`src/rtl/pls_feedback_decoder_if.sv`:
```
// Pin-side and feedback signals of the single-axis pulse-train receiver.
interface pls_feedback_decoder_if #(
    parameter int unsigned POS_W = 32
);
    logic                    plsMode;
    logic                    PlsIn;
    logic                    DirIn;
    logic                    clrPos;
    logic [15:0]             AxisPluse;
    logic                    frameFlag;
    logic signed [POS_W-1:0] position;

    modport master (
        output plsMode, PlsIn, DirIn, clrPos,
        input  AxisPluse, frameFlag, position
    );

    modport slave (
        input  plsMode, PlsIn, DirIn, clrPos,
        output AxisPluse, frameFlag, position
    );
endinterface

```
`src/rtl/pls_feedback_decoder.sv`:
```
// Pulse+dir / CW-CCW receiver: position accumulator plus per-frame Info/Value feedback word.
// Optional glitch filter on both pins enabled by defining PLS_DEC_GLITCH_EN.
module pls_feedback_decoder #(
    parameter int unsigned FRAME_CYCLES = 1600,
    parameter int unsigned SYNC_STAGES  = 2,
    parameter int unsigned MIN_WIDTH    = 2,
    parameter int unsigned POS_W        = 32
) (
    input logic                   clk_4M,
    input logic                   rst,
    pls_feedback_decoder_if.slave bus
);
    localparam int unsigned     CntW    = $clog2(FRAME_CYCLES);
    localparam logic [CntW-1:0] TermCnt = CntW'(FRAME_CYCLES - 1);

    if (SYNC_STAGES < 2 || MIN_WIDTH < 1) begin : g_param_err
        $error("pls_feedback_decoder: SYNC_STAGES must be >= 2 and MIN_WIDTH >= 1");
    end

    logic [SYNC_STAGES-1:0] r_pls_sync;
    logic [SYNC_STAGES-1:0] r_dir_sync;
    logic [1:0]             w_sync;
    logic [1:0]             w_filt;
    logic [1:0]             r_filt_prev;
    logic [1:0]             w_rise;

    logic                   r_mode;
    logic                   r_dir;
    logic                   r_fresh;
    logic                   r_seen_p;
    logic                   r_seen_m;
    logic                   r_flag;
    logic signed [9:0]      r_net;
    logic signed [9:0]      w_net_base;
    logic signed [9:0]      w_net_next;
    logic [9:0]             w_abs;
    logic [7:0]             w_mag;
    logic                   w_sat;
    logic                   w_dir;
    logic                   w_term;
    logic                   w_plus;
    logic                   w_minus;
    logic [CntW-1:0]        r_frame_cnt;
    logic [15:0]            r_word;
    logic [15:0]            w_word;
    logic [POS_W-1:0]       r_position;

    // Bit 0 carries the pulse/CW line, bit 1 the direction/CCW line.
    assign w_sync = {r_dir_sync[SYNC_STAGES-1], r_pls_sync[SYNC_STAGES-1]};

    always_ff @(posedge clk_4M) begin
        if (rst) begin
            r_pls_sync <= '0;
            r_dir_sync <= '0;
        end else begin
            r_pls_sync <= {r_pls_sync[SYNC_STAGES-2:0], bus.PlsIn};
            r_dir_sync <= {r_dir_sync[SYNC_STAGES-2:0], bus.DirIn};
        end
    end

`ifdef PLS_DEC_GLITCH_EN
    localparam int unsigned FiltW = $clog2(MIN_WIDTH + 1);

    logic [FiltW-1:0] r_filt_cnt [2];
    logic [1:0]       r_filt;

    always_ff @(posedge clk_4M) begin
        if (rst) begin
            r_filt        <= '0;
            r_filt_cnt[0] <= '0;
            r_filt_cnt[1] <= '0;
        end else begin
            for (int i = 0; i < 2; i++) begin
                if (w_sync[i] == r_filt[i]) begin
                    r_filt_cnt[i] <= '0;
                end else if (r_filt_cnt[i] == FiltW'(MIN_WIDTH - 1)) begin
                    r_filt[i]     <= w_sync[i];
                    r_filt_cnt[i] <= '0;
                end else begin
                    r_filt_cnt[i] <= r_filt_cnt[i] + 1'b1;
                end
            end
        end
    end

    assign w_filt = r_filt;
`else
    assign w_filt = w_sync;
`endif

    always_comb begin
        w_rise  = w_filt & ~r_filt_prev;
        w_plus  = 1'b0;
        w_minus = 1'b0;
        if (r_mode) begin
            w_plus  = w_rise[0];
            w_minus = w_rise[1];
        end else begin
            w_plus  = w_rise[0] & w_filt[1];
            w_minus = w_rise[0] & ~w_filt[1];
        end

        // A step in the terminal cycle belongs to the frame that starts next.
        w_term     = (r_frame_cnt == TermCnt);
        w_net_base = w_term ? 10'sd0 : r_net;
        w_net_next = w_net_base;
        if (w_plus && !w_minus && w_net_base != 10'sd511) begin
            w_net_next = w_net_base + 10'sd1;
        end else if (w_minus && !w_plus && w_net_base != -10'sd511) begin
            w_net_next = w_net_base - 10'sd1;
        end

        w_abs  = r_net[9] ? $unsigned(-r_net) : $unsigned(r_net);
        w_sat  = (w_abs > 10'd255);
        w_mag  = w_sat ? 8'hFF : w_abs[7:0];
        w_dir  = (r_net == 10'sd0) ? r_dir : ~r_net[9];
        w_word = {3'b000, r_seen_p & r_seen_m, w_sat, ~r_fresh, r_mode, w_dir, w_mag};
    end

    always_ff @(posedge clk_4M) begin
        if (rst) begin
            r_filt_prev <= '0;
            r_flag      <= 1'b0;
            r_net       <= '0;
            r_frame_cnt <= '0;
            r_position  <= '0;
            r_word      <= '0;
            r_dir       <= 1'b0;
            r_fresh     <= 1'b0;
            r_mode      <= 1'b0;
            r_seen_p    <= 1'b0;
            r_seen_m    <= 1'b0;
        end else begin
            r_filt_prev <= w_filt;
            r_flag      <= w_term;
            r_net       <= w_net_next;
            r_frame_cnt <= w_term ? '0 : r_frame_cnt + 1'b1;

            if (bus.clrPos) begin
                r_position <= '0;
            end else if (w_plus && !w_minus) begin
                r_position <= r_position + 1'b1;
            end else if (w_minus && !w_plus) begin
                r_position <= r_position - 1'b1;
            end

            if (w_term) begin
                r_word   <= w_word;
                r_dir    <= w_dir;
                r_fresh  <= ~r_fresh;
                r_mode   <= bus.plsMode;
                r_seen_p <= w_plus;
                r_seen_m <= w_minus;
            end else begin
                r_seen_p <= r_seen_p | w_plus;
                r_seen_m <= r_seen_m | w_minus;
            end
        end
    end

    assign bus.AxisPluse = r_word;
    assign bus.frameFlag = r_flag;
    assign bus.position  = r_position;
endmodule

```
`src/flat_wrapper.sv`:
```
// flat-port wrapper written by rule: the top's interface ports become plain ports
module pls_feedback_decoder_flat 
#(
    parameter int unsigned FRAME_CYCLES = 1600,
    parameter int unsigned SYNC_STAGES  = 2,
    parameter int unsigned MIN_WIDTH    = 2,
    parameter int unsigned POS_W        = 32
)
  (clk_4M, rst, bus_plsMode, bus_PlsIn, bus_DirIn, bus_clrPos, bus_AxisPluse, bus_frameFlag, bus_position);
  pls_feedback_decoder_if #(.POS_W(POS_W)) bus_i ();
  input logic clk_4M;
  input logic rst;
  input wire logic [$bits(bus_i.plsMode)-1:0] bus_plsMode;
  input wire logic [$bits(bus_i.PlsIn)-1:0] bus_PlsIn;
  input wire logic [$bits(bus_i.DirIn)-1:0] bus_DirIn;
  input wire logic [$bits(bus_i.clrPos)-1:0] bus_clrPos;
  output wire logic [$bits(bus_i.AxisPluse)-1:0] bus_AxisPluse;
  output wire logic [$bits(bus_i.frameFlag)-1:0] bus_frameFlag;
  output wire logic [$bits(bus_i.position)-1:0] bus_position;
  assign bus_i.plsMode = bus_plsMode;
  assign bus_i.PlsIn = bus_PlsIn;
  assign bus_i.DirIn = bus_DirIn;
  assign bus_i.clrPos = bus_clrPos;
  assign bus_AxisPluse = bus_i.AxisPluse;
  assign bus_frameFlag = bus_i.frameFlag;
  assign bus_position = bus_i.position;
  pls_feedback_decoder #(.FRAME_CYCLES(FRAME_CYCLES), .SYNC_STAGES(SYNC_STAGES), .MIN_WIDTH(MIN_WIDTH), .POS_W(POS_W)) u_core (.clk_4M(clk_4M), .rst(rst), .bus(bus_i));
endmodule
```
`config.mk`:
```
export PLATFORM = ihp-sg13g2
export DESIGN_NAME = pls_feedback_decoder_flat
export DESIGN_NICKNAME = d
export VERILOG_FILES = /design/src/rtl/pls_feedback_decoder_if.sv /design/src/rtl/pls_feedback_decoder.sv /design/src/flat_wrapper.sv
export SDC_FILE = /design/constraint.sdc
export NUM_CORES = 1
export LEC_CHECK = 0
export BUFFER_PORTS_ARGS = -buffer_cell sg13g2_buf_2
export CAP_MARGIN = 20
export CORE_MARGIN = 20
export CORE_UTILIZATION = 35
export CTS_CLUSTER_DIAMETER = 200
export CTS_CLUSTER_SIZE = 4
export DETAILED_ROUTE_END_ITERATION = 8
export GPL_TIMING_DRIVEN = 0
export MAX_ROUTING_LAYER = Metal4
export SYNTH_ARGS = -nofsm -noshare
export SYNTH_HDL_FRONTEND = slang
export SYNTH_SLANG_ARGS = --single-unit
```
`constraint.sdc`:
```
create_clock -name clk_4M -period 2.4 [get_ports clk_4M]
set_clock_uncertainty 0.05 [all_clocks]
set_input_delay 0.12 -clock clk_4M [delete_from_list [all_inputs] [get_ports clk_4M]]
set_output_delay 0.12 -clock clk_4M [all_outputs]
set_load 0.1 [all_outputs]
```
* Word-level counts from Yosys, hierarchy flattened *
Cells that the tools add are included.

word-level totals
  bits in latches = 0
  register bits after elaboration = 78
  output and inout bits = 49
  ROM bits = 0
  input bits = 6
  memory bits (writable) = 0
  memories = 0

cells by class
  multiply operators = 0
  divide/modulo/power cells = 0
  bitwise operators = 10
  order comparisons = 1
  shift operators = 0
  reduce and logical (&&, ||, !) cells = 10
  mux-type cells = 12
  equality and inequality tests = 3
  $add $sub $neg = 6

operators by type and width
  cell                                                                               number
  32-bit two-way mux                                                                 2
  10-bit two-way mux                                                                 4
  32-bit by 1-bit adder with 32-bit output (second input constant)                   1
  32-bit by 1-bit subtractor with 32-bit output (second input constant)              1
  10-bit inequality test (second input constant)                                     2
  11-bit by 1-bit adder with 11-bit output (second input constant)                   1
  11-bit equality test (second input constant)                                       1
  10-bit by 2-bit adder with 10-bit output (second input constant)                   1
  10-bit by 8-bit greater-than comparator with 1-bit output (second input constant)  1
  10-bit logical NOT                                                                 1
  10-bit negation                                                                    1
  10-bit by 2-bit subtractor with 10-bit output (second input constant)              1
  8-bit two-way mux                                                                  1
  1-bit two-way mux                                                                  5
  1-bit logical AND                                                                  4
  2-bit OR reduction                                                                 2
  1-bit bitwise AND                                                                  3
  1-bit NOT                                                                          3
  2-bit bitwise AND                                                                  1
  1-bit logical NOT                                                                  2
  2-bit NOT                                                                          1
  1-bit OR                                                                           2
  2-bit nonzero test                                                                 1

* Longest topological paths before layout *
Gate-level depths: netlist (run 1).

  depth in word-level cells = 9
  mapped depth = 10

* Worst setup path before layout (run 1) *
OpenSTA, ideal clock, no wires.

  path kind = register -> register
  start point = register u_core.r_position[1], in the netlist u_core.bus.position[1]
  end point = register u_core.r_position[29], in the netlist u_core.bus.position[29]
  arrival = 1765 ps
  buffers on the path = 3
  library setup time = 122 ps
  stages on the path, launching flop included = 11
  data required time = 2228 ps
  setup slack = 463 ps
  cells stage by stage = dfrbpq_1 buf_8 and4_2 buf_2 nand4_1 or4_1 a21o_1 buf_4 a21o_1 o21ai_1 mux2_1

between the ends
  longest elaborated chain between the ends = 3

ends and longest elaborated chain
  what                                           line                         RTL
  start, declared                                pls_feedback_decoder.sv:46   logic [POS_W-1:0] r_position;
  start signal, assigned                         pls_feedback_decoder.sv:142  r_position <= r_position + 1'b1;
  start signal, assigned                         pls_feedback_decoder.sv:144  r_position <= r_position - 1'b1;
  32-bit by 1-bit subtractor with 32-bit output  pls_feedback_decoder.sv:144
  32-bit two-way mux                             pls_feedback_decoder.sv:143  end else if (w_minus && !w_plus) begin
  32-bit two-way mux *                           pls_feedback_decoder.sv:141  end else if (w_plus && !w_minus) begin

Every way passes the cells marked *; elsewhere a longest branch is shown, timed or not. The select of a mux whose other input is x is not followed.
A chain may end at the register's enable or synchronous reset.

* Worst setup path in the final report (run 1) *
  start point = register u_core.r_mode
  end point = register u_core.r_position[29], in the netlist u_core.bus.position[29]

between the ends
  longest elaborated chain between the ends = 4

ends and longest elaborated chain
  what                                                      line                                                      RTL
  start, declared                                           pls_feedback_decoder.sv:27                                logic r_mode;
  start signal, assigned                                    pls_feedback_decoder.sv:151                               r_mode <= bus.plsMode;
  1-bit two-way mux                                         pls_feedback_decoder.sv:95                                if (r_mode) begin
  1-bit logical NOT, on equally long branches               pls_feedback_decoder.sv:141, pls_feedback_decoder.sv:143
  1-bit logical AND, on equally long branches               pls_feedback_decoder.sv:141, pls_feedback_decoder.sv:143
  32-bit two-way mux or 2-bit nonzero test (tied branches)  -

Parallel ways exist; a longest one is shown, timed or not.

==> results.txt, run 1 <==
- Setup slack on the critical path of the routed design comes to 0.407 ns.
- Power spread over the standard cell area amounts to 331 nW/µm².
- The initial antenna violation count was 0.
* Effective utilization at floorplan: 0.365
- Together, buffers and inverters on the worst path number 6.
* Maximum number of pins on one net before global-route repair: 17
- OpenSTA, run right after detailed placement, puts the worst setup slack at 0.449 ns.
- The first global-routing pass estimated 30.4 mm of wire.
* Unrepaired setup endpoints after global routing: no
* Average wire length per cell after detail routing: 24.6 µm
- Setup violations remaining at the end of the flow were counted as 0.
* Resized cells post-CTS: 0
* Failing checks: max-fanout violations
* Kind of end point of the critical path: register
- Category of the critical setup timing path: register to register
- On the critical path the largest part of the delay comes from buffers and inverters.
- In this run the critical register-to-register path is captured at u_core.bus.position[29]$_SDFFE_PP0P_.
- Cell internal power was estimated by the tool at 0.00293 W.
- The number of different library cells used by synthesis comes to 40.
* Post-Syn Area per Cell: 14.9 µm²
- At the end of routability-driven placement, the weighted congestion stood at 0.604.
- Worst reg-to-reg setup slack: 0.41 ns
* Number of primary I/O pins: 55
- The smallest clock period supported by the final layout is computed as 1.99 ns.
- Largest cells by area after synthesis: sg13g2_dfrbpq_1 41%, sg13g2_nor2_1 6.4%, sg13g2_xnor2_1 4.9%, sg13g2_o21ai_1 4.6%, sg13g2_a21oi_1 3.9%
- The worst pin sits at a relative slew slack of 0.834.
- The signal on the critical path passes through or2_1, buf_1, nand3_1, buf_8, buf_8, buf_1, buf_1, buf_1, a21oi_1, a21oi_1, o21ai_1, mux2_1.
- The tool flagged a number of max-cap violations equal to 0.
- The number of clock buffers added by TritonCTS is 17.
* Highest Clock Rate: 0.502 GHz
* Worst IR Drop VDD: 7.98 mV
- TritonCTS built the clock tree.
- Number of well-tap cells placed: 0
- Setup TNS Final: 0 ns
- Number of instances in the synthesized netlist: 610
- For this run, the share of the core covered by cells in the final layout is 0.448.
- Total routing usage reported by global routing: 0.0917
- From bottom edge to top edge, the die measures 201 µm.
- Of the total power, combinational logic draws 0.123.
- Sequential power share: 0.483
* Number of nets in the finished design: 796
- For this run, the number of Yosys warnings is 1.
- In the final layout, the share of cells above drive strength 1 is 0.122.
* Overall power consumption: 0.00369 W
- Once detailed placement completed, the half-perimeter wirelength came to 15.0 mm.
- Critical path startpoint category: register
- Via total after detailed routing: 4707
* Synth Register Bits: 76
- For hold timing, the worst endpoint is u_core.bus.position[21]$_SDFFE_PP0P_.
* Count of H-tree levels built during CTS: 4
- Clock transition time at the flip-flop clock pins of the worst setup and hold paths: 0.03 ns
- GR Overflow Total: 0
* Total count of hold-check failures in the final report: 0
- The finished layout holds 792 standard cells, fillers aside.
- Critical Path Most Common Cell: sg13g2_buf_1
- After clock tree synthesis, the setup repair step added 0 buffers.
- The number of placed instances, taps included, is 768.
- In this run the deepest clock path goes through 2 buffers.
- From synthesis to final layout, the design area changed by 22.6%.
* Final antenna-violating net count: 0
- The max-fanout violation count was 1.
- Detailed-router iteration count before antenna repair: 5
- Run status: complete, but fails checks
- Net Sw Power: 0.000757 W
- Diode count: 0
- After synthesis the cells add up to 9100 µm².
* Vias per Instance: 5.94
* Sink Count: 76
- At the worst endpoint, the arrival time is 2.13 ns.
* Data required time at the worst endpoint: 2.53 ns
* Least-Margin Pin Slew: 0.416 ns
- Of the total power, the clock network draws 0.394.
- Of the total power, the share spent switching nets is 0.205.
- The floorplan step set the die width to 201 µm.
- The startpoint identified for the worst register-to-register timing path is u_core.r_mode$_SDFFE_PP0P_.
- DRC errors left: 0
- In this run the clock root is driven by a sg13g2_buf_8.
- Wire length reported by the detailed router: 19.5 mm
- Clock insertion delay at the later pin of the skew report: 0.31 ns
- The die covers 40500 µm².
* Hold path startpoint: bus_clrPos
- Static leakage power: 915 nW
- The share of the Yosys chip area taken by registers is 0.409.
- In this run the tool buffered the top-level ports with 50 buffer cells.
- After floorplanning, the core was sized to cover 24900 µm².
- The via count of the first global-routing pass was 4628.
* Synth top area share: 0.409
- Cell row count: 41
- Area leader, netlist: sg13g2_dfrbpq_1
- On the worst path, the slowest cell contributes a delay of 0.23 ns.
- The path class of the tightest hold or removal check is primary input to register.
- The slowest stage of the critical path is the sg13g2_dfrbpq_1 cell.
- Iter 0 DRT Violations: 245
- The final-report max-slew violation count is 0.
- Number of cells traversed by the worst hold path: 4
* Final critical-path share of the clock period: 0.831
* Maximum fanout along the worst path: 8
* Logic depth of the worst register-to-register path: 12
==> per-layer routing <==
metal	track usage	vias to the layer above	wire length (µm)
Metal1	-	2441	-
Metal4	0.00122	0	818
Metal5	-	-	0
Metal2	0.160	2109	9760
Metal3	0.109	157	8880
==> worst min-delay path: stages <==
cell	delay, ns
sg13g2_buf_2	0.06
sg13g2_nor2_1	0.07
sg13g2_nand4_1	0.06
sg13g2_nand3_1	0.07
==> power groups by stage <==
stage | Combinational [W] | Clock (W) | Sequential, W
2_1_floorplan | 0.000289 | 0 | 0.00186
3_3_place_gp | 0.000437 | 0 | 0.00180
3_5_place_dp | 0.000445 | 0 | 0.00180
4_1_cts | 0.000451 | 0.00148 | 0.00178
5_1_grt | 0.000496 | 0.00154 | 0.00178
6_report | 0.000456 | 0.00145 | 0.00178
==> kinds of logic after synthesis <==
family,synth area share
xor+xnor,0.0750
flops,0.409
other cells,0.00160
compound gates,0.118
simple gates,0.290
buf+inv,0.0834
mux,0.0221
==> how the worst max path moves through the flow <==
stage / from / to / slack [ns] / cells after the start
finish: u_core.r_mode$_SDFFE_PP0P_ / u_core.bus.position[29]$_SDFFE_PP0P_ / 0.41 / 12
global route: u_core.r_pls_sync[1]$_SDFF_PP0_ / u_core.r_net[2]$_SDFF_PP0_ / 0.23 / 12
CTS: u_core.r_pls_sync[1]$_SDFF_PP0_ / u_core.r_net[2]$_SDFF_PP0_ / 0.41 / 12
detailed placement: u_core.r_mode$_SDFFE_PP0P_ / u_core.bus.position[29]$_SDFFE_PP0P_ / 0.45 / 12
global placement: u_core.bus.position[1]$_SDFFE_PP0P_ / u_core.bus.position[29]$_SDFFE_PP0P_ / 0.67 / 10
floorplan: u_core.bus.position[1]$_SDFFE_PP0P_ / u_core.bus.position[29]$_SDFFE_PP0P_ / 0.46 / 10
==> repair_timing <==
action / 4_1_cts / 5_1_grt
endpoints found under the hold margin: 3 / 0
hold buffers: 3 / 0
endpoints found under the setup margin: 0 / 0
==> metrics by stage <==
stage | cell area (µm²) | hold WS (ns)
detailed placement | 10300 | 0.202
floorplan | 9650 | 0.160
finish | 11200 | 0.0716
global placement | 10100 | 0.198
global route | 11200 | 0.0918
CTS | 11200 | 0.0635
==> cell usage after synthesis <==
cell	count
sg13g2_mux2_1	10
sg13g2_or3_1	7
sg13g2_a21oi_2	2
sg13g2_a21oi_1	39
sg13g2_tielo	1
sg13g2_or4_2	1
sg13g2_o21ai_1	46
sg13g2_nand4_1	22
sg13g2_a22oi_1	11
sg13g2_nand3b_1	2
sg13g2_nor4_1	16
sg13g2_and2_1	14
sg13g2_nor4_2	3
sg13g2_xnor2_1	31
sg13g2_buf_4	2
sg13g2_a221oi_1	3
sg13g2_a21o_1	9
sg13g2_and4_1	6
sg13g2_or4_1	5
sg13g2_and3_1	9
sg13g2_and4_2	1
sg13g2_mux2_2	1
sg13g2_nor2_1	80
sg13g2_inv_1	11
sg13g2_buf_8	12
sg13g2_nor3_1	13
sg13g2_nand2_2	1
sg13g2_xor2_1	16
sg13g2_nand2_1	45
sg13g2_dlygate4sd2_1	1
sg13g2_buf_2	5
sg13g2_and2_2	1
sg13g2_nor2b_1	14
sg13g2_nand2b_1	9
sg13g2_buf_1	45
sg13g2_tiehi	1
sg13g2_dfrbpq_1	76
sg13g2_or2_1	9
sg13g2_or2_2	1
sg13g2_nand3_1	29
==> sequential cells by signal, summed over array words and instances (netlist names), 2 cells and up <==
| name | flops |
|---|---|
| u_core.r_pls_sync | 2 |
| u_core.bus.position | 32 |
| u_core.r_dir_sync | 2 |
| u_core.r_frame_cnt | 11 |
| u_core.bus.AxisPluse | 13 |
| u_core.r_net | 10 |
| u_core.r_filt_prev | 2 |
==> cell type report <==
| cell class | instances | area, µm² |
|---|---|---|
| Fill cell | 1534 | 13800 |
| Multi-Input combinational cell | 456 | 4600 |
| Sequential cell | 76 | 3720 |
| Clock buffer | 17 | 749 |
| Timing Repair Buffer | 84 | 728 |
| Buffer | 65 | 699 |
| Tie cell | 79 | 573 |
| Inverter | 11 | 59.9 |
| Clock inverter | 4 | 21.8 |
==> layout by cell type (no fill, tap or decap), types with 11 or more instances in the layout <==
cell	count
sg13g2_nor3_1	13
sg13g2_buf_2	55
sg13g2_o21ai_1	46
sg13g2_nand2_1	45
sg13g2_tiehi	76
sg13g2_a22oi_1	11
sg13g2_buf_1	76
sg13g2_nor4_1	16
sg13g2_dfrbpq_1	76
sg13g2_nand3_1	29
sg13g2_buf_8	13
sg13g2_nor2_1	80
sg13g2_a21oi_1	39
sg13g2_xnor2_1	31
sg13g2_nor2b_1	14
sg13g2_and2_1	14
sg13g2_buf_16	16
sg13g2_xor2_1	16
sg13g2_nand4_1	22
sg13g2_inv_1	15
Power figures use the tool's default switching activity.
==> run 2: changes to the inputs <==
- clock period: 2.4 -> 2 ns (I/O delays scaled with it)
==> run 2 against run 1 <==
Largest cell class unchanged. Sequential cell count is the same. Critical endpoint unchanged. Clock power grew 20%. Total power grew 20%. Utilization grew 0.10 points. The run still ends with max-fanout violations unresolved. Fmax grew 7.3%. First-iteration DRC count shrank 16%. Combinational power grew 20%.
==> results.txt, run 2 (synthesis results as in run 1) <==
- Slowest cell on the critical path: sg13g2_dfrbpq_1 (unchanged)
- Worst-case headroom to the max-slew limit: 0.832 (was 0.834)
* Commonest cells after routing, fill and taps aside: 80 x sg13g2_nor2_1, 76 x sg13g2_dfrbpq_1, 76 x sg13g2_tiehi (was 80 x sg13g2_nor2_1, 76 x sg13g2_buf_1, 76 x sg13g2_dfrbpq_1, 76 x sg13g2_tiehi, 55 x sg13g2_buf_2)
- Final Critical Period: 1.86 ns (was 1.99 ns)
- Count of H-tree levels built during CTS: 4 (unchanged)
- The number of flip-flops under the largest register name came to 32 (unchanged).
* Critical path startpoint category: register (unchanged)
* Unrepaired setup endpoints after global routing: no (unchanged)
* Maximum number of pins on one net before global-route repair: 17 (unchanged)
- The count of vias placed by the detailed router is 4691 (was 4707).
- The global placer's final weighted congestion is 0.604 (unchanged).
* Final critical-path share of the clock period: 0.929 (was 0.831)
- The buffer depth of the longest clock path came to 2 (unchanged).
- The number of buffer cells added on primary ports was 50 (unchanged).
* Maximum capacitance violations: 0 (unchanged)
* Number of well-tap cells placed: 0 (unchanged)
- The die outline area is 40500 µm² (unchanged).
- GR Overflow Total: 0 (unchanged)
* Pwr per Cell Area: 396 nW/µm² (was 331 nW/µm²)
- Setup crit start: u_core.r_mode$_SDFFE_PP0P_ (unchanged)
- The gate family responsible for the most delay along the worst path is buffers and inverters (unchanged).
- The switching part of the total power is 0.205 (about the same).
- The starting DRC count in detailed routing is 206 (was 245).
- The routed wire length on Metal4 is 831 µm (was 818 µm).
* Total count of hold-check failures in the final report: 0 (unchanged)
- Sink Count: 76 (unchanged)
- Failing checks: max-fanout violations (unchanged)
- The insertion delay to the later sink of the worst-skew pair was 0.31 ns (about the same).
* Setup TNS Final: 0 ns (unchanged)
- The number of I/O pins is 55 (unchanged).
- The clock transition at the register clock pins on the worst setup and hold paths after CTS was 0.03 ns (about the same).
- Data arrival time of the critical path: 1.99 ns (was 2.13 ns)
- Data required time at the worst endpoint: 2.13 ns (was 2.53 ns)
- The sum of routed wire length over all layers is 19.4 mm (was 19.5 mm).
* Top layer reached by signal wires: Metal4 (unchanged)
- Run status: complete, but fails checks (unchanged).
* Category of the critical setup timing path: register to register (unchanged)
- Diode count: 0 (unchanged)
* Worst IR Drop VDD: 7.94 mV (was 7.98 mV)
* Sum of net half-perimeters after detailed placement: 15.0 mm (unchanged)
- The via count of the first global-routing pass is 4628 (unchanged).
- Commonest non-fill, non-tap cell in the layout: sg13g2_nor2_1 (unchanged)
- The maximum clock rate is 0.538 GHz (was 0.502 GHz).
* Number of max-slew violations in the final report: 0 (unchanged)
* DRC errors left: 0 (unchanged)
- Ordered cell list for the critical path: or2_1, buf_1, nand3_1, buf_8, buf_8, buf_2, buf_1, buf_2, a21oi_1, a21oi_1, o21ai_1, mux2_1 (was or2_1, buf_1, nand3_1, buf_8, buf_8, buf_1, buf_1, buf_1, a21oi_1, a21oi_1, o21ai_1, mux2_1)
- Number of antenna violations at the first check in global routing: 0 (unchanged)
- The static leakage was 914 nW (was 915 nW).
* CTS tree: done (unchanged)
- The share of total power in the clock network came to 0.393 (was 0.394).
- Delay of the slowest cell on the worst path: 0.23 ns (about the same)
- The initial cell density of the core was 0.365 (unchanged).
* Layout cell share with drive strength beyond 1: 0.134 (was 0.122)
- The startpoint of the worst hold path was bus_clrPos (unchanged).
- Die span in y: 201 µm (unchanged)
- The area overhead of the layout relative to synthesis came to 22.9% (was 22.6%).
- The post-layout total power was 0.00442 W (was 0.00369 W).
- Wire length on Metal2: 9.78 mm (was 9.76 mm)
* Die width: 201 µm (unchanged)
* Routed Metal3 length: 8.82 mm (was 8.88 mm)
* Total routing usage reported by global routing: 0.0917 (unchanged)
- Final antenna-violating net count: 0 (unchanged)
- Root Buffer Master: sg13g2_buf_8 (unchanged)
- Kind of end point of the critical path: register (unchanged)
- The power dissipated by switching net loads was 0.000905 W (was 0.000757 W).
- Average wire length per cell after detail routing: 24.5 µm (was 24.6 µm)
* Maximum fanout along the worst path: 8 (unchanged)
- The portion of total power attributed to sequential cells is 0.483 (about the same).
- Internal portion of total power: 0.00352 W (was 0.00293 W)
* Final setup fails: 0 (unchanged)
- The number of buffers created by CTS came to 17 (unchanged).
- Cell row count: 41 (unchanged)
- Number of filler instances in the final layout: 1536 (was 1534)
- The number of detailed-routing iterations run before antenna repair came to 6 (was 5).
- CP bufs+invs: 6 (unchanged)
- Vias per Instance: 5.92 (was 5.94)
- The combinational share of power was 0.124 (was 0.123).
- The path type of the worst min-delay path was primary input to register (unchanged).
- Max-fanout violation count: 1 (unchanged)
* First-pass GRT wire length: 30.4 mm (unchanged)
- The post-layout net count was 796 (unchanged).
* Floorplan Core Area: 24900 µm² (unchanged)
- Source of the worst register-to-register timing path: u_core.r_mode$_SDFFE_PP0P_ (unchanged)
- Least-Margin Pin Slew: 0.420 ns (was 0.416 ns)
==> run 2: worst register-to-register path, stage delays in order, from the launching register on <==
cell and delay [ns]:
sg13g2_dfrbpq_1 0.23, sg13g2_or2_1 0.10, sg13g2_buf_1 0.11, sg13g2_nand3_1 0.13, sg13g2_buf_8 0.12, sg13g2_buf_8 0.08, sg13g2_buf_2 0.13, sg13g2_buf_1 0.15
sg13g2_buf_2 0.17, sg13g2_a21oi_1 0.11, sg13g2_a21oi_1 0.05, sg13g2_o21ai_1 0.13, sg13g2_mux2_1 0.19
==> run 2: worst paths after layout <==
check                                         end  slack, ns  depth (start not counted)
min          u_core.bus.position[21]$_SDFFE_PP0P_       0.05                          4
max          u_core.bus.position[29]$_SDFFE_PP0P_       0.14                         12
min reg2reg       u_core.r_pls_sync[1]$_SDFF_PP0_       0.21                          1
max reg2reg  u_core.bus.position[29]$_SDFFE_PP0P_       0.14                         12
==> run 2: stage by stage <==
stage	setup slack (ns)	hold WS [ns]	cells	util	cell area [µm²]
floorplan	0.0634	0.140	687	-	9650
global placement	0.268	0.198	737	0.406	10100
detailed placement	0.0485	0.202	768	0.415	10300
CTS	0.0141	0.0435	792	0.448	11200
global route	0.0209	0.0718	792	0.449	11200
finish	0.143	0.0503	792	0.449	11200
==> run 2: layout make-up <==
| class | count | area (µm²) | share of cell area |
|---|---|---|---|
| Clock buffer | 17 | 749 | 0.0670 |
| Tie cell | 79 | 573 | 0.0513 |
| Sequential cell | 76 | 3720 | 0.333 |
| Clock inverter | 4 | 21.8 | 0.00195 |
| Timing Repair Buffer | 84 | 740 | 0.0662 |
| Multi-Input combinational cell | 456 | 4610 | 0.412 |
| Inverter | 11 | 59.9 | 0.00536 |
| Buffer | 65 | 700 | 0.0627 |
==> run 2: power by group through the flow <==
stage	logic [W]	registers [W]	clock network, W
floorplan	0.000347	0.00223	0
global placement	0.000524	0.00216	0
detailed placement	0.000534	0.00216	0
CTS	0.000541	0.00214	0.00177
global route	0.000597	0.00214	0.00185
finish	0.000547	0.00214	0.00174
==> run 2: routing by layer <==
layer   track usage  vias up
Metal3        0.109      152
Metal1            -     2439
Metal4      0.00122        0
Metal5            -        -
Metal2        0.160     2100
==> run 2: repair_timing <==
action                                 CTS  global route
setup buffers                            0             0
hold buffers                             3             0
setup endpoints to repair                0            19
resized for setup                        0             9
endpoints found under the hold margin    3             0
==> run 3: changes to the inputs <==
- CORE_MARGIN: 20 -> not set
- SETUP_SLACK_MARGIN: not set -> 0.15
- SKIP_CTS_REPAIR_TIMING: not set -> 1
==> run 3 against run 2 <==
The run still ends with max-fanout violations unresolved. Critical path depth fell by 3. Clock power grew 4%. Fmax grew 6.8%. Sequential power about the same. Total power increased by 1.7%. Sequential cell count unchanged. Utilization fell by 0.53 points.
==> results.txt, run 3 (synthesis results as in run 1) <==
- Logic depth of the worst register-to-register path: 9 (was 12)
- Maximum fanout along the worst path: 8 (unchanged)
* Floorplan Core Area: 25500 µm² (was 24900 µm²)
* Total routing usage reported by global routing: 0.0956 (was 0.0917)
- The data arrival time of the worst path is 1.87 ns (was 1.99 ns).
- Min-delay worst type: primary input to register (unchanged)
- The maximum cell stage delay along the critical path was 0.31 ns (was 0.23 ns).
* Maximum number of pins on one net before global-route repair: 17 (unchanged)
- Worst-case headroom to the max-slew limit: 0.811 (was 0.832)
- CP bufs+invs: 2 (was 6)
* Vias per Instance: 5.85 (was 5.92)
* Clock insertion delay at the later pin of the skew report: 0.29 ns (was 0.31 ns)
- Min Hold Slack: 0.0630 ns (was 0.0503 ns)
- Via total after detailed routing: 4702 (was 4691)
- The via count of the first global-routing pass is 4802 (was 4628).
- The number of clock sinks came to 76 (unchanged).
- Category of the critical setup timing path: register to register (unchanged)
- The starting DRC count in detailed routing was 291 (was 206).
- The gate family responsible for the most delay along the worst path was simple AND/OR/NAND/NOR gates (was buffers and inverters).
- Number of primary I/O pins: 55 (unchanged)
- The area overhead of the layout relative to synthesis came to 24.4% (was 22.9%).
- The buffer cell driving the clock tree root was sg13g2_buf_8 (unchanged).
- Data required time at the worst endpoint: 2.13 ns (about the same)
* Pwr per Cell Area: 398 nW/µm² (was 396 nW/µm²)
- Run status: complete, but fails checks (unchanged)
- The clock transition at the register clock pins on the worst setup and hold paths after CTS was 0.03 ns (about the same).
- Layout cell share with drive strength beyond 1: 0.149 (was 0.134)
- The final-report max-slew violation count was 0 (unchanged).
- Least-Margin Pin Slew: 0.473 ns (was 0.420 ns)
- Final antenna-violating net count: 0 (unchanged)
* CTS tree: done (unchanged)
- Static leakage power: 942 nW (was 914 nW)
- Die Footprint: 38500 µm² (was 40500 µm²)
- Critical path startpoint category: register (unchanged)
* Overall power consumption: 0.00450 W (was 0.00442 W)
* Count of H-tree levels built during CTS: 4 (unchanged)
* Critical Path Most Common Cell: sg13g2_o21ai_1
* Die width: 196 µm (was 201 µm)
- Critical path depth: 9 (was 12)
- Maximum capacitance violations: 0 (unchanged)
- Ordered cell list for the critical path: buf_2, buf_1, nor4_1, nand2_1, o21ai_1, and3_1, o21ai_1, o21ai_1, mux2_1 (was or2_1, buf_1, nand3_1, buf_8, buf_8, buf_2, buf_1, buf_2, a21oi_1, a21oi_1, o21ai_1, mux2_1).
- The number of detailed-routing iterations run before antenna repair came to 4 (was 6).
- The count of final hold-check violations came to 0 (unchanged).
- The initial antenna violation count came to 0 (unchanged).
- The max-fanout violation count was 1 (unchanged).
- The buffer depth of the longest clock path was 2 (unchanged).
* Effective utilization at floorplan: 0.356 (was 0.365)
- TritonCTS Buffers: 17 (unchanged)
- The first-pass GRT wire length came to 30.6 mm (was 30.4 mm).
- The overall die height was 196 µm (was 201 µm).
* Wire length reported by the detailed router: 19.5 mm (was 19.4 mm)
- Number of well-tap cells placed: 0 (unchanged)
* Cell row count: 42 (was 41)
* Final setup fails: 0 (unchanged)
- The cell with the biggest individual delay on the critical path was sg13g2_nor4_1 (was sg13g2_dfrbpq_1).
* Worst reg-to-reg setup slack: 0.26 ns (was 0.14 ns)
- The post-layout net count is 797 (was 796).
- Count of port buffers added during placement: 50 (unchanged)
- Failing checks: max-fanout violations (unchanged)
- The final-layout setup total negative slack came to 0 ns (unchanged).
* Average wire length per cell after detail routing: 24.2 µm (was 24.5 µm)
- The number of antenna diodes is 0 (unchanged).
- GR Overflow Total: 0 (unchanged)
- The global placer's final weighted congestion came to 0.593 (was 0.604).
* Final Critical Period: 1.74 ns (was 1.86 ns)
- Number of flip-flops in the largest register: 32 (unchanged)
- Final critical-path share of the clock period: 0.870 (was 0.929)
* Unrepaired setup endpoints after global routing: no (unchanged)
- Highest Clock Rate: 0.575 GHz (was 0.538 GHz)
* Kind of end point of the critical path: register (unchanged)
* Commonest non-fill, non-tap cell in the layout: sg13g2_nor2_1 (unchanged)
- Number of cells traversed by the worst hold path: 3 (was 4)
- Worst IR Drop VDD: 28.0 mV (was 7.94 mV)
- The detailed-route DRC error count is 0 (unchanged).
- Commonest cells after routing, fill and taps aside: 80 x sg13g2_nor2_1, 76 x sg13g2_tiehi, 72 x sg13g2_buf_1 (was 80 x sg13g2_nor2_1, 76 x sg13g2_dfrbpq_1, 76 x sg13g2_tiehi)
- The HPWL reported at the end of detailed placement is 15.0 mm (about the same).
run 3: path summary, 6_finish.rpt:
kind / start / to
min: rst / u_core.bus.AxisPluse[2]$_SDFFE_PP0P_
max reg2reg: u_core.bus.position[12]$_SDFFE_PP0P_ / u_core.bus.position[23]$_SDFFE_PP0P_
min reg2reg: u_core.r_pls_sync[0]$_SDFF_PP0_ / u_core.r_pls_sync[1]$_SDFF_PP0_
max: u_core.bus.position[12]$_SDFFE_PP0P_ / u_core.bus.position[23]$_SDFFE_PP0P_
run 3: where the power goes:
part / switching, W / internal (W)
clock: 0.000545 / 0.00126
sequential: 0.0000199 / 0.00212
combinational: 0.000354 / 0.000198
run 3: layer usage:
layer,GRT usage,wire (µm),part of all wire,up-vias
Metal4,0.00161,1030,0.053,0
Metal2,0.169,9820,0.50,2072
Metal5,-,0,0,-
Metal3,0.112,8600,0.44,173
Metal1,-,-,-,2457
run 3: layout make-up:
cell class | instances | area (µm²)
Clock buffer | 28 | 829
Buffer | 65 | 711
Tie cell | 79 | 573
Inverter | 11 | 59.9
Sequential cell | 76 | 3730
Fill cell | 1599 | 14200
Multi-Input combinational cell | 456 | 4620
Timing Repair Buffer | 85 | 773
Clock inverter | 4 | 21.8
run 3: stage by stage:
stage,util,cells,instance area (µm²),setup slack [ns]
after detailed placement,0.405,768,10300,0.0285
after CTS,0.438,800,11200,0.00428
after global routing,0.443,804,11300,0.160
after floorplan,-,687,9660,0.158
after global placement,0.396,737,10100,0.282
final,0.443,804,11300,0.260
run 3: worst register-to-register path, stage delays in order, from the launching register on:
cell and delay [ns]:
sg13g2_dfrbpq_1 0.17, sg13g2_buf_2 0.08, sg13g2_buf_1 0.14, sg13g2_nor4_1 0.31, sg13g2_nand2_1 0.20, sg13g2_o21ai_1 0.14
sg13g2_and3_1 0.19, sg13g2_o21ai_1 0.08, sg13g2_o21ai_1 0.07, sg13g2_mux2_1 0.19
